### src/rtl/sample_framer_pkg.sv
// Shared constants and parameter checks for the transform front-end blocks.
// Imported by the framer and its testbench.
package sample_framer_pkg;

  localparam int FCNT_W = 16;

  function automatic bit params_ok(int n, int hop);
    return (n >= 2) && (n <= 64) && (hop >= 1) && (hop <= n);
  endfunction

endpackage

### src/rtl/sample_framer_if.sv
// Sample-in / frame-out handshake bundle for sample_framer.
// The framer itself sits on the slave side.
interface sample_framer_if #(
  parameter int DATA_W = 32,
  parameter int N      = 8
);

  logic                  in_valid;
  logic [DATA_W-1:0]     in_data;
  logic                  in_ready;
  logic                  out_valid;
  logic                  out_ready;
  logic [N*DATA_W-1:0]   out_frame;

  modport master (
    output in_valid,
    output in_data,
    output out_ready,
    input  in_ready,
    input  out_valid,
    input  out_frame
  );

  modport slave (
    input  in_valid,
    input  in_data,
    input  out_ready,
    output in_ready,
    output out_valid,
    output out_frame
  );

endinterface

### src/rtl/sample_framer_shift.sv
// Sample window: slot 0 holds the newest sample.
// The post-shift view is exported so a frame can capture it on the accept edge.
module sample_shift_reg #(
  parameter int DATA_W = 32,
  parameter int N      = 8
) (
  input  logic                clk,
  input  logic                rst,
  input  logic                en,
  input  logic [DATA_W-1:0]   din,
  output logic [N*DATA_W-1:0] shifted
);

  logic [N*DATA_W-1:0] win;

  assign shifted = {win[(N-1)*DATA_W-1:0], din};

  always_ff @(posedge clk) begin
    if (rst) begin
      win <= '0;
    end else if (en) begin
      win <= shifted;
    end
  end

endmodule

### src/rtl/sample_framer.sv
// Sliding/blocked sample framer: collects N samples, emits a frame every HOP accepts.
// A pending frame stalls only the accept that would overwrite it.
module sample_framer
  import sample_framer_pkg::*;
#(
  parameter int DATA_W = 32,
  parameter int N      = 8,
  parameter int HOP    = 8
) (
  input  logic              clk,
  input  logic              rst,
  sample_framer_if.slave    bus,
  output logic [FCNT_W-1:0] frame_cnt
);

  if (!params_ok(N, HOP)) begin : g_bad_params
    $error("sample_framer: N must be 2..64 and HOP 1..N");
  end

  localparam int FILL_W = $clog2(N + 1);
  localparam int HOP_W  = (HOP > 1) ? $clog2(HOP) : 1;

  logic [FILL_W-1:0]   fill;
  logic [HOP_W-1:0]    hop;
  logic                full;
  logic                completes;
  logic                accept;
  logic                load;
  logic                out_valid_q;
  logic [N*DATA_W-1:0] frame_q;
  logic [N*DATA_W-1:0] shifted;

  assign full      = (fill == FILL_W'(N));
  assign completes = full ? (hop == HOP_W'(HOP - 1))
                          : (fill == FILL_W'(N - 1));

  // Only the completing accept must wait for the downstream consumer.
  assign bus.in_ready = !(out_valid_q && !bus.out_ready && completes);

  assign accept = bus.in_valid && bus.in_ready;
  assign load   = accept && completes;

  assign bus.out_valid = out_valid_q;
  assign bus.out_frame = frame_q;

  sample_shift_reg #(
    .DATA_W (DATA_W),
    .N      (N)
  ) u_win (
    .clk     (clk),
    .rst     (rst),
    .en      (accept),
    .din     (bus.in_data),
    .shifted (shifted)
  );

  always_ff @(posedge clk) begin
    if (rst) begin
      fill <= '0;
      hop  <= '0;
    end else if (accept) begin
      if (!full) begin
        fill <= fill + FILL_W'(1);
      end else if (hop == HOP_W'(HOP - 1)) begin
        hop <= '0;
      end else begin
        hop <= hop + HOP_W'(1);
      end
    end
  end

  always_ff @(posedge clk) begin
    if (rst) begin
      out_valid_q <= 1'b0;
      frame_q     <= '0;
      frame_cnt   <= '0;
    end else if (load) begin
      out_valid_q <= 1'b1;
      frame_q     <= shifted;
      frame_cnt   <= frame_cnt + FCNT_W'(1);
    end else if (bus.out_ready) begin
      out_valid_q <= 1'b0;
    end
  end

endmodule
### src/flat_wrapper.sv
// flat-port wrapper written by rule: the top's interface ports become plain ports
module sample_framer_flat import sample_framer_pkg::*;
#(
  parameter int DATA_W = 32,
  parameter int N      = 8,
  parameter int HOP    = 8
)
  (clk, rst, frame_cnt, bus_in_valid, bus_in_data, bus_out_ready, bus_in_ready, bus_out_valid, bus_out_frame);
  sample_framer_if #(.DATA_W(DATA_W), .N(N)) bus_i ();
  input  logic clk;
  input  logic rst;
  output logic [FCNT_W-1:0] frame_cnt;
  input wire logic [$bits(bus_i.in_valid)-1:0] bus_in_valid;
  input wire logic [$bits(bus_i.in_data)-1:0] bus_in_data;
  input wire logic [$bits(bus_i.out_ready)-1:0] bus_out_ready;
  output wire logic [$bits(bus_i.in_ready)-1:0] bus_in_ready;
  output wire logic [$bits(bus_i.out_valid)-1:0] bus_out_valid;
  output wire logic [$bits(bus_i.out_frame)-1:0] bus_out_frame;
  assign bus_i.in_valid = bus_in_valid;
  assign bus_i.in_data = bus_in_data;
  assign bus_i.out_ready = bus_out_ready;
  assign bus_in_ready = bus_i.in_ready;
  assign bus_out_valid = bus_i.out_valid;
  assign bus_out_frame = bus_i.out_frame;
  sample_framer #(.DATA_W(DATA_W), .N(N), .HOP(HOP)) u_core (.clk(clk), .rst(rst), .bus(bus_i), .frame_cnt(frame_cnt));
endmodule
### config.mk
export PLATFORM = ihp-sg13g2
export DESIGN_NAME = sample_framer_flat
export DESIGN_NICKNAME = d
export VERILOG_FILES = /design/src/rtl/sample_framer_pkg.sv /design/src/rtl/sample_framer_if.sv /design/src/rtl/sample_framer_shift.sv /design/src/rtl/sample_framer.sv /design/src/flat_wrapper.sv
export SDC_FILE = /design/constraint.sdc
export NUM_CORES = 1
export LEC_CHECK = 0
export BUFFER_PORTS_ARGS = -buffer_cell sg13g2_buf_2
export CELL_PAD_IN_SITES_DETAIL_PLACEMENT = 1
export CELL_PAD_IN_SITES_GLOBAL_PLACEMENT = 2
export CORE_MARGIN = 18
export CORE_UTILIZATION = 35
export CTS_CLUSTER_DIAMETER = 150
export DETAILED_ROUTE_END_ITERATION = 10
export GPL_ROUTABILITY_DRIVEN = 0
export GPL_TIMING_DRIVEN = 0
export PLACE_DENSITY = 0.83
export SKIP_CTS_REPAIR_TIMING = 1
export SYNTH_ARGS = -nofsm -noshare
export SYNTH_HDL_FRONTEND = slang
export SYNTH_SLANG_ARGS = --single-unit
export TNS_END_PERCENT = 20
### constraint.sdc
create_clock -name clk -period 1.38 [get_ports clk]
set_clock_uncertainty 0.2 [all_clocks]
set_input_delay 0.345 -clock clk [delete_from_list [all_inputs] [get_ports clk]]
set_output_delay 0.345 -clock clk [all_outputs]
set_load 0.02 [all_outputs]
==> flow_summary_export.csv, run 1 <==
group,metric,value,unit
worst_setup_path,end_kind,"flip-flop",
yosys,synth-seq-area-share,62.94,%
yosys,synth_seq_cells,504,
layout,synthToLayoutAreaGrowth,41.92,%
route,wl_metal3,45700,µm
yosys,synthCells,2239,
placed_design,io_buffers,308,
clock_tree,cts_buffer_depth,3,
global_route,grt_antenna_before_repair,0,
clock_tree,cts.clk_slew.worst_paths,0.02,ns
sta,worst_slew_pin_slew,0.2718,ns
yosys,netlist-cell-type-count,29,
global_route,track_usage,9.793,%
outcome,violations,"max-fanout violations, negative setup slack",
floorplanning,core,111100,µm²
sta,setup-tns-final,-131.50,ns
power_and_ir_drop,ir_worst_vdd,12.31,mV
outcome,status,"finished, violations left",
route,via_count,18160,
placed_design,place_hpwl,85940,µm
worst_setup_path,cp.arrival,1.81,ns
sta,rsz0062_at_grt,"yes",
hold_path,hold_path_class,"input port to flip-flop",
floorplanning,tap_cells,0,
yosys,syn_area_per_cell,17.52,µm²
power_and_ir_drop,leakage,3547,nW
global_route,grt_pass1_wl,152000,µm
route,vias_per_cell,5.367,
sta,slew_headroom,89.16,%
layout,diodes,0,
sta,drv_fanout,1,
floorplanning,io_pins,310,
route,avgRoutedWirePerCell,31.81,µm
layout,mostFrequentLayoutCells,"841 x nand2_1, 504 x tiehi, 497 x dfrbpq_1, 398 x a21oi_1, 343 x buf_2",
clock_tree,cts_tree,"done",
floorplanning,die_h,370.8,µm
hold_path,hold_depth,3,
hold_path,hold_end,"u_core.u_win.win[12]",
yosys,yosys_warnings,1,
layout,drive_gt1_share,24.80,%
layout,final_common_cell,"nand2_1",
clock_tree,cts_root_buffer,"buf_16",
floorplanning,die_w,370.8,µm
clock_tree,clkLatencyLatePin,0.34,ns
power_and_ir_drop,p_total,34.17,mW
placed_design,dpl_cell_area,46920,µm²
worst_setup_path,r2r_slack,-0.42,ns
clock_tree,cts_buffers,80,
worst_setup_path,cp_data_required_time,1.39,ns
worst_setup_path,r2r_start,"u_core.fill[1]",
layout,final-instance-count-excl-fill,3383,
route,dr_wl_metal4,1816,µm
worst_setup_path,r2r_end,"u_core.u_win.win[192]",
worst_setup_path,worst_r2r_path_depth,11,
floorplanning,dieArea,137500,µm²
layout,finalInstanceArea,55670,µm²
hold_path,min_from,"bus_in_data[12]",
worst_setup_path,cp-start-kind,"flip-flop",
worst_setup_path,worstSetupPathType,"flip-flop to flip-flop",
sta,final.setup.worst_slack,-0.4170,ns
route,postRouteWirelength,107600,µm
worst_setup_path,path_max_fanout,8,
clock_tree,cts.sinks,504,
placed_design,dp_slack,-1.044,ns
yosys,synth_area,39230,µm²
floorplanning,rows,88,
route,drc,0,
floorplanning,start_util,35.30,%
layout,final_nets,3420,
clock_tree,htreeDepth,4,
sta,fin_crit,1.797,ns
sta,setup_viol,504,
route,drtIter0Drc,777,
global_route,grt-ovfl-total,0,
route,wl_metal2,60080,µm
global_route,grt_pass1_vias,19250,
sta,period_share,130.2,%
global_route,grt_max_degree,17,
placed_design,dp_cells,3215,
route,drt_pass1_iterations,5,
sta,finalHoldViolations,0,
power_and_ir_drop,powerDensity,613.7,nW/µm²
route,ant_nets,0,
job,cap_violations,0,
yosys,synth_ff_type,"dfrbpq_1",
sta,fmax,0.5565,GHz
sta,report.final.slew_viol_count,0,
sequential cells by signal, indices dropped and copies added (netlist names):
| register | count |
|---|---|
| u_core.bus.out_frame | 256 |
| u_core.u_win.win | 224 |
| u_core.frame_cnt | 16 |
| u_core.fill | 4 |
| u_core.hop | 3 |
| u_core.bus.out_valid | 1 |
metrics by stage:
stage | hold slack [ns] | utilization [%]
after global placement | 0.08470 | 41.15
after floorplan | 0.07333 | -
after global routing | -0.08136 | 50.10
after detailed placement | 0.08412 | 42.23
after CTS | -0.05050 | 45.53
final | 0.001628 | 50.10
area by class of cell:
| type | count | area [µm²] |
|---|---|---|
| buffer | 171 | 2936 |
| clock buffer | 81 | 3674 |
| fill | 7273 | 55460 |
| inverter | 6 | 32.66 |
| multi-input combinational | 1554 | 13540 |
| sequential | 504 | 24700 |
| tie | 504 | 3658 |
| timing repair buffer | 563 | 7134 |
how the worst max path moves through the flow:
stage | startpoint | endpoint | slack [ns] | cells past startpoint
finish | u_core.fill[1] | u_core.u_win.win[192] | -0.42 | 11
floorplan | bus_out_ready | u_core.u_win.win[0] | -0.1 | 9
global placement | bus_out_ready | u_core.u_win.win[1] | -0.52 | 9
detailed placement | bus_out_ready | u_core.u_win.win[73] | -1.04 | 12
CTS | u_core.bus.out_valid | u_core.u_win.win[73] | -0.85 | 11
global route | u_core.fill[1] | u_core.bus.out_frame[200] | -0.57 | 12
layer usage:
metal | vias up | global-route usage (%) | share of wire (%)
Metal5 | - | 0 | 0.00093
Metal4 | 2 | 0.06736 | 1.7
Metal3 | 224 | 15.34 | 42
Metal2 | 8413 | 24.68 | 56
Metal1 | 9517 | - | -
power breakdown:
part	internal [mW]	switching, mW
Combinational	0.468	0.678
Sequential	19.9	0.0804
Clock	8.53	4.49
cells by family after synthesis:
logic type,share of synthesized area [%]
compound gates,11.67
xor+xnor,0.03700
buf+inv,5.092
flops,62.94
mux,0.4625
other cells,0.01850
simple gates,19.78
cell usage after synthesis (all sizes together), types with 3 or more instances:
cell type	number	share of area, %
a21oi	493	11
buf	174	5.0
dfrbpq	504	63
inv	6	0.083
mux2	10	0.46
nand2	970	18
nand2b	3	0.083
nand3	5	0.12
nand3b	4	0.13
nand4	8	0.22
nor2	16	0.31
nor2b	10	0.23
nor3	4	0.11
nor4	3	0.17
o21ai	9	0.21
or2	4	0.093
or3	7	0.23
worst max-delay path, stage by stage, from the launching register on:
cell and delay, ns:
dfrbpq_2 0.20, or2_1 0.12, nor4_2 0.07, buf_1 0.09, nor3_2 0.16, buf_2 0.13
buf_8 0.08, buf_1 0.11, buf_1 0.12, buf_1 0.17, nand2_1 0.14, a21oi_1 0.08
(Power assumes the default switching activity.)
==> run 2, diff against run 1 <==
--- a/config.mk
+++ b/config.mk
@@ -9,14 +9,16 @@
 export CELL_PAD_IN_SITES_DETAIL_PLACEMENT = 1
 export CELL_PAD_IN_SITES_GLOBAL_PLACEMENT = 2
 export CORE_MARGIN = 18
-export CORE_UTILIZATION = 35
+export CORE_UTILIZATION = 36
+export CTS_BUF_LIST = sg13g2_buf_16
 export CTS_CLUSTER_DIAMETER = 150
 export DETAILED_ROUTE_END_ITERATION = 10
 export GPL_ROUTABILITY_DRIVEN = 0
 export GPL_TIMING_DRIVEN = 0
-export PLACE_DENSITY = 0.83
+export PLACE_DENSITY = 0.84
 export SKIP_CTS_REPAIR_TIMING = 1
 export SYNTH_ARGS = -nofsm -noshare
 export SYNTH_HDL_FRONTEND = slang
+export SYNTH_HIERARCHICAL = 1
 export SYNTH_SLANG_ARGS = --single-unit
 export TNS_END_PERCENT = 20
==> flow_summary_export.csv, run 2 <==
group,metric,value,unit
outcome,status,"finished, violations left",
outcome,violations,"max-fanout violations, negative setup slack",
clock_tree,cts_buffers,80,
yosys,synth_top_cell_area_share,60.25,%
clock_tree,cts_buffer_depth,3,
clock_tree,cts_root_buffer,"buf_16",
yosys,synth_area_leaders,"dfrbpq_1 60%, nand2_1 13%, a21oi_1 11%",
worst_setup_path,cp-start-kind,"flip-flop",
worst_setup_path,critPathMaxStageDelay,0.24,ns
global_route,grt_pass1_wl,153000,µm
clock_tree,cts.clk_slew.worst_paths,0.02,ns
worst_setup_path,crit_path_start,"u_core/hop[0]",
worst_setup_path,worst_r2r_path_depth,11,
route,ant_nets,0,
route,drc,0,
sta,rsz0062_at_grt,"yes",
worst_setup_path,r2r_slack,-0.35,ns
floorplanning,core,113400,µm²
layout,largest_reg_flops,256,
hold_path,min_from,"bus_in_data[2]",
yosys,synth-seq-area-share,60.25,%
layout,mostFrequentLayoutCells,"631 x nand2_1, 504 x tiehi, 501 x dfrbpq_1, 381 x a21oi_1, 343 x buf_2",
layout,synthToLayoutAreaGrowth,39.62,%
route,drtIter0Drc,762,
global_route,track_usage,9.722,%
worst_setup_path,path_max_fanout,8,
sta,fmax,0.5770,GHz
power_and_ir_drop,leakage,3639,nW
floorplanning,dieArea,139400,µm²
sta,fin_crit,1.733,ns
sta,drv_fanout,1,
power_and_ir_drop,powerDensity,601.1,nW/µm²
placed_design,place_hpwl,86720,µm
floorplanning,die_h,373.4,µm
worst_setup_path,worstSetupPathType,"flip-flop to flip-flop",
worst_setup_path,r2r_end,"u_core/u_win/win[153]",
yosys,netlist-cell-type-count,30,
layout,final.fill_count,7312,
global_route,grt-ovfl-total,0,
sta,worst_slew_pin_slew,0.3050,ns
job,cap_violations,0,
yosys,syn_area_per_cell,18.08,µm²
global_route,grt_antenna_before_repair,0,
worst_setup_path,critPathSlowestCell,"nor4_2",
yosys,yosysTopAreaCell,"dfrbpq_1",
yosys,synthCells,2267,
yosys,yosysMostFrequentCell,"nand2_1",
layout,diodes,0,
layout,utilization,50.47,%
floorplanning,tap_cells,0,
power_and_ir_drop,ir_worst_vdd,38.94,mV
yosys,synth_commonest_cells,"744 x nand2_1, 504 x dfrbpq_1, 492 x a21oi_1, 227 x nand2b_1, 90 x buf_8",
worst_setup_path,cp_data_required_time,1.37,ns
layout,multiInputGateArea,13880,µm²
layout,drive_gt1_share,25.67,%
floorplanning,io_pins,310,
clock_tree,clkLatencyLatePin,0.33,ns
yosys,yosys_warnings,5,
layout,finalInstanceArea,57220,µm²
sta,period_share,125.6,%
floorplanning,rows,89,
route,drt_pass1_iterations,5,
hold_path,hold_path_class,"input port to flip-flop",
sta,report.final.slew_viol_count,0,
route,postRouteWirelength,108800,µm
route,via_count,18080,
worst_setup_path,cp_common_cell,"buf_16",
layout,final_common_cell,"nand2_1",
global_route,grt_pass1_vias,19440,
worst_setup_path,r2r_start,"u_core/hop[0]",
worst_setup_path,path_cells,"nand3_1 -> nor4_2 -> nor3_2 -> buf_8 -> buf_16 -> buf_16 -> buf_16 -> buf_16 -> buf_16 -> nand2b_1 -> a21oi_2",
placed_design,dpl_cell_area,48580,µm²
floorplanning,start_util,36.15,%
clock_tree,htreeDepth,4,
sta,slew_headroom,87.84,%
worst_setup_path,cp.arrival,1.72,ns
floorplanning,die_w,373.4,µm
yosys,synth_ff_type,"dfrbpq_1",
worst_setup_path,setup.worst_path.end,"u_core/u_win/win[153]",
layout,final_nets,3419,
placed_design,io_buffers,308,
sta,final.setup.worst_slack,-0.3531,ns
layout,seqCellArea,24700,µm²
sta,setup_viol,499,
yosys,synth_seq_cells,504,
yosys,synth_area,40980,µm²
route,vias_per_cell,5.347,
route,avgRoutedWirePerCell,32.16,µm
global_route,grt_max_degree,17,
clock_tree,cts.sinks,504,
clock_tree,cts_tree,"done",
worst_setup_path,end_kind,"flip-flop",
sta,finalHoldViolations,0,
==> run 2: cell types whose count changed after synthesis, moves of 5 or more <==
cell,change
nor2b_1,-6
buf_4,-25
buf_2,-8
nand4_1,-5
mux2_1,-5
buf_1,-10
buf_16,+9
buf_8,+64
nand2b_1,+225
nand2_1,-226
==> run 2: power by group <==
group          switching (mW)  total (mW)  internal, mW
Sequential             0.0794        20.0          19.9
Combinational           0.686        1.38         0.692
Clock                    4.48        13.0          8.53
==> run 2: worst min-delay path by stage <==
stage | slack, ns | endpoint | cells after the start
CTS | -0.05 | u_core/u_win/win[20] | 3
global placement | 0.09 | u_core/bus.out_frame[255] | 2
detailed placement | 0.09 | u_core/bus.out_frame[233] | 2
floorplan | 0.07 | u_core/bus.out_frame[224] | 2
finish | 0.05 | u_core/u_win/win[2] | 3
global route | 0.01 | u_core/u_win/win[3] | 3
==> run 2: logic make-up (layout without fill, tap and decap cells) <==
| kind of cell | count (synthesis) | count (layout) | share of synthesized area [%] |
|---|---|---|---|
| XOR/XNOR | 6 | 6 | 0.2125 |
| AND/OR/NAND/NOR | 1027 | 1027 | 19.60 |
| multiplexers | 5 | 5 | 0.2214 |
| AO/OA/AOI/OAI | 509 | 509 | 11.31 |
| flip-flops | 504 | 504 | 60.25 |
| buffers and inverters | 214 | 827 | 8.368 |
| other | 2 | 504 | 0.03542 |
==> run 2: critical path: cells and delay by family, from the launching register on <==
family	cells	cell delay [ns]
compound gates	1	0.09
flops	1	0.19
buf+inv	6	0.51
simple gates	4	0.59
==> run 2: routing by layer <==
layer | vias up | global-route usage (%) | routed length (µm)
Metal1 | 9516 | - | -
Metal2 | 8439 | 24.80 | 62000
Metal3 | 129 | 14.93 | 45150
Metal4 | 0 | 0.09353 | 1622
Metal5 | - | 0 | 0
==> run 2: metrics by stage <==
stage | setup slack (ns) | power, mW | TNS (ns) | instances | hold WS, ns
after floorplan | -0.1992 | 20.79 | -47.34 | 2769 | 0.07348
after global placement | -0.5290 | 21.03 | -172.82 | 3077 | 0.08582
after detailed placement | -1.320 | 21.14 | -440.22 | 3238 | 0.08917
after CTS | -1.132 | 34.12 | -373.52 | 3319 | -0.05018
after global routing | -0.4889 | 35.15 | -180.97 | 3382 | 0.01479
final | -0.3531 | 34.39 | -121.39 | 3382 | 0.04604
==> run 2: layout make-up <==
cell class | instances | area share, %
sequential | 504 | 43.16
multi-input combinational | 1547 | 24.25
timing repair buffer | 534 | 12.61
buffer | 202 | 7.059
clock buffer | 81 | 6.422
tie | 504 | 6.393
inverter | 10 | 0.09514
==> run 3, diff against run 2 <==
--- a/config.mk
+++ b/config.mk
@@ -8,6 +8,7 @@
 export BUFFER_PORTS_ARGS = -buffer_cell sg13g2_buf_2
 export CELL_PAD_IN_SITES_DETAIL_PLACEMENT = 1
 export CELL_PAD_IN_SITES_GLOBAL_PLACEMENT = 2
+export CORE_ASPECT_RATIO = 0.6
 export CORE_MARGIN = 18
 export CORE_UTILIZATION = 36
 export CTS_BUF_LIST = sg13g2_buf_16
==> flow_summary_export.csv, run 3 (synthesis results as in run 2) <==
group,metric,value,unit
global_route,grt_pass1_vias,19650,
global_route,top_usage_layer,"Metal2",
placed_design,dpl_cell_area,48580,µm²
worst_setup_path,critPathMaxStageDelay,0.26,ns
outcome,violations,"max-fanout violations, negative setup slack",
floorplanning,io_pins,310,
worst_setup_path,critPathSlowestCell,"nor4_2",
sta,finalHoldViolations,0,
sta,period_share,126.7,%
sta,final.setup.worst_slack,-0.3686,ns
clock_tree,clkLatencyLatePin,0.33,ns
floorplanning,die_h,297.3,µm
floorplanning,die_w,471.6,µm
worst_setup_path,cp_common_cell,"buf_16",
outcome,status,"finished, violations left",
worst_setup_path,critical_path_depth,10,
route,drc,0,
global_route,metal4_usage,0.005952,%
placed_design,io_buffers,308,
placed_design,place_hpwl,91130,µm
placed_design,dp_cells,3238,
global_route,grt_use_metal2,22.47,%
sta,setup-tns-final,-139.27,ns
floorplanning,tap_cells,0,
sta,slew_headroom,86.78,%
worst_setup_path,end_kind,"flip-flop",
hold_path,hold_path_class,"input port to flip-flop",
job,cap_violations,0,
global_route,grt_pass1_wl,159900,µm
sta,report.final.slew_viol_count,0,
hold_path,hold_depth,3,
layout,drive_gt1_share,21.69,%
worst_setup_path,cp.arrival,1.73,ns
worst_setup_path,worstSetupPathType,"flip-flop to flip-flop",
power_and_ir_drop,ir_worst_vdd,24.46,mV
sta,drv_fanout,1,
sta,fin_crit,1.749,ns
layout,utilization,49.35,%
layout,final_common_cell,"nand2_1",
clock_tree,cts.clk_slew.worst_paths,0.03,ns
route,ant_nets,0,
route,postRouteWirelength,111700,µm
floorplanning,core,111800,µm²
layout,mostFrequentLayoutCells,"713 x nand2_1, 504 x tiehi, 499 x dfrbpq_1, 431 x a21oi_1, 355 x buf_2",
sta,whs,0.05143,ns
power_and_ir_drop,powerDensity,622.9,nW/µm²
worst_setup_path,path_cells,"nand3_1 -> nor4_2 -> nor3_2 -> buf_16 -> buf_16 -> buf_16 -> buf_16 -> buf_16 -> nand2b_1 -> a21oi_1",
global_route,grt-ovfl-total,0,
sta,rsz0062_at_grt,"yes",
clock_tree,cts_root_buffer,"buf_16",
clock_tree,htreeDepth,4,
global_route,grt_use_metal3,18.03,%
route,vias_per_cell,5.289,
floorplanning,start_util,36.66,%
sta,fmax,0.5719,GHz
floorplanning,dieArea,140200,µm²
layout,diodes,0,
clock_tree,cts.sinks,504,
layout,synthToLayoutAreaGrowth,34.61,%
layout,final.fill_count,7359,
worst_setup_path,cp_data_required_time,1.36,ns
clock_tree,cts_buffer_depth,3,
worst_setup_path,path_max_fanout,8,
worst_setup_path,critPathBufInv,5,
worst_setup_path,path_delay_family,"simple AND/OR/NAND/NOR gates",
clock_tree,cts_buffers,80,
floorplanning,rows,68,
worst_setup_path,worst_r2r_path_depth,10,
layout,final-instance-count-excl-fill,3375,
global_route,grt_antenna_before_repair,0,
route,drtIter0Drc,727,
layout,final_nets,3412,
worst_setup_path,cp-start-kind,"flip-flop",
clock_tree,cts_tree,"done",
route,avgRoutedWirePerCell,33.10,µm
route,drt_pass1_iterations,5,
sta,worst_slew_pin_slew,0.3315,ns
sta,setup_viol,500,
layout,largest_reg_flops,256,
global_route,track_usage,10.04,%
power_and_ir_drop,leakage,3612,nW
route,via_count,17850,
layout,finalInstanceArea,55160,µm²
global_route,grt_max_degree,17,
run 3: changes by cell type in the layout (fill, tap and decap cells not counted), moves of 2 or more:
cell      previous run  this run
nand2_2            113        31
a21oi_2            113        63
dfrbpq_1           501       499
buf_8              104       100
buf_16             164       122
dfrbpq_2             3         5
buf_4               22        49
a21oi_1            381       431
buf_2              343       355
nand2_1            631       713
run 3: per-layer routing:
metal	part of all wire, %	vias to the layer above	routed length, µm
Metal4	0.71	4	793
Metal3	48	117	53600
Metal5	0.032	-	36
Metal1	-	9470	-
Metal2	51	8261	57300
run 3: power by group:
part	internal [mW]	total (mW)	switching [mW]
clock	8.53	13.1	4.56
combinational	0.608	1.28	0.671
sequential	19.9	20.0	0.0704
total	29.1	34.4	5.30
run 3: per-stage QoR:
step | power [mW] | setup WS (ns)
finish | 34.36 | -0.3686
global route | 35.20 | -0.4944
CTS | 34.21 | -1.036
detailed placement | 21.16 | -1.213
global placement | 21.04 | -0.4869
floorplan | 20.79 | -0.1992
run 3: layout make-up:
cell class,instances,area (µm²),share of cell area [%]
multi-input combinational,1547,13310,24.13
tie,504,3658,6.631
sequential,504,24700,44.78
timing repair buffer,527,6096,11.05
inverter,10,54.43,0.09868
buffer,202,3671,6.654
clock buffer,81,3674,6.661
run 3: path summary, 6_finish.rpt:
path / from / endpoint / slack (ns)
max: u_core/hop[2] / u_core/u_win/win[157] / -0.37
min: bus_in_data[1] / u_core/u_win/win[1] / 0.05
max reg2reg: u_core/hop[2] / u_core/u_win/win[157] / -0.37
min reg2reg: u_core/u_win/win[221] / u_core/bus.out_frame[253] / 0.09
run 3: tightest hold or removal path, stage by stage:
cell and delay (ns):
buf_2 0.08, nand2_1 0.05, a21oi_1 0.06
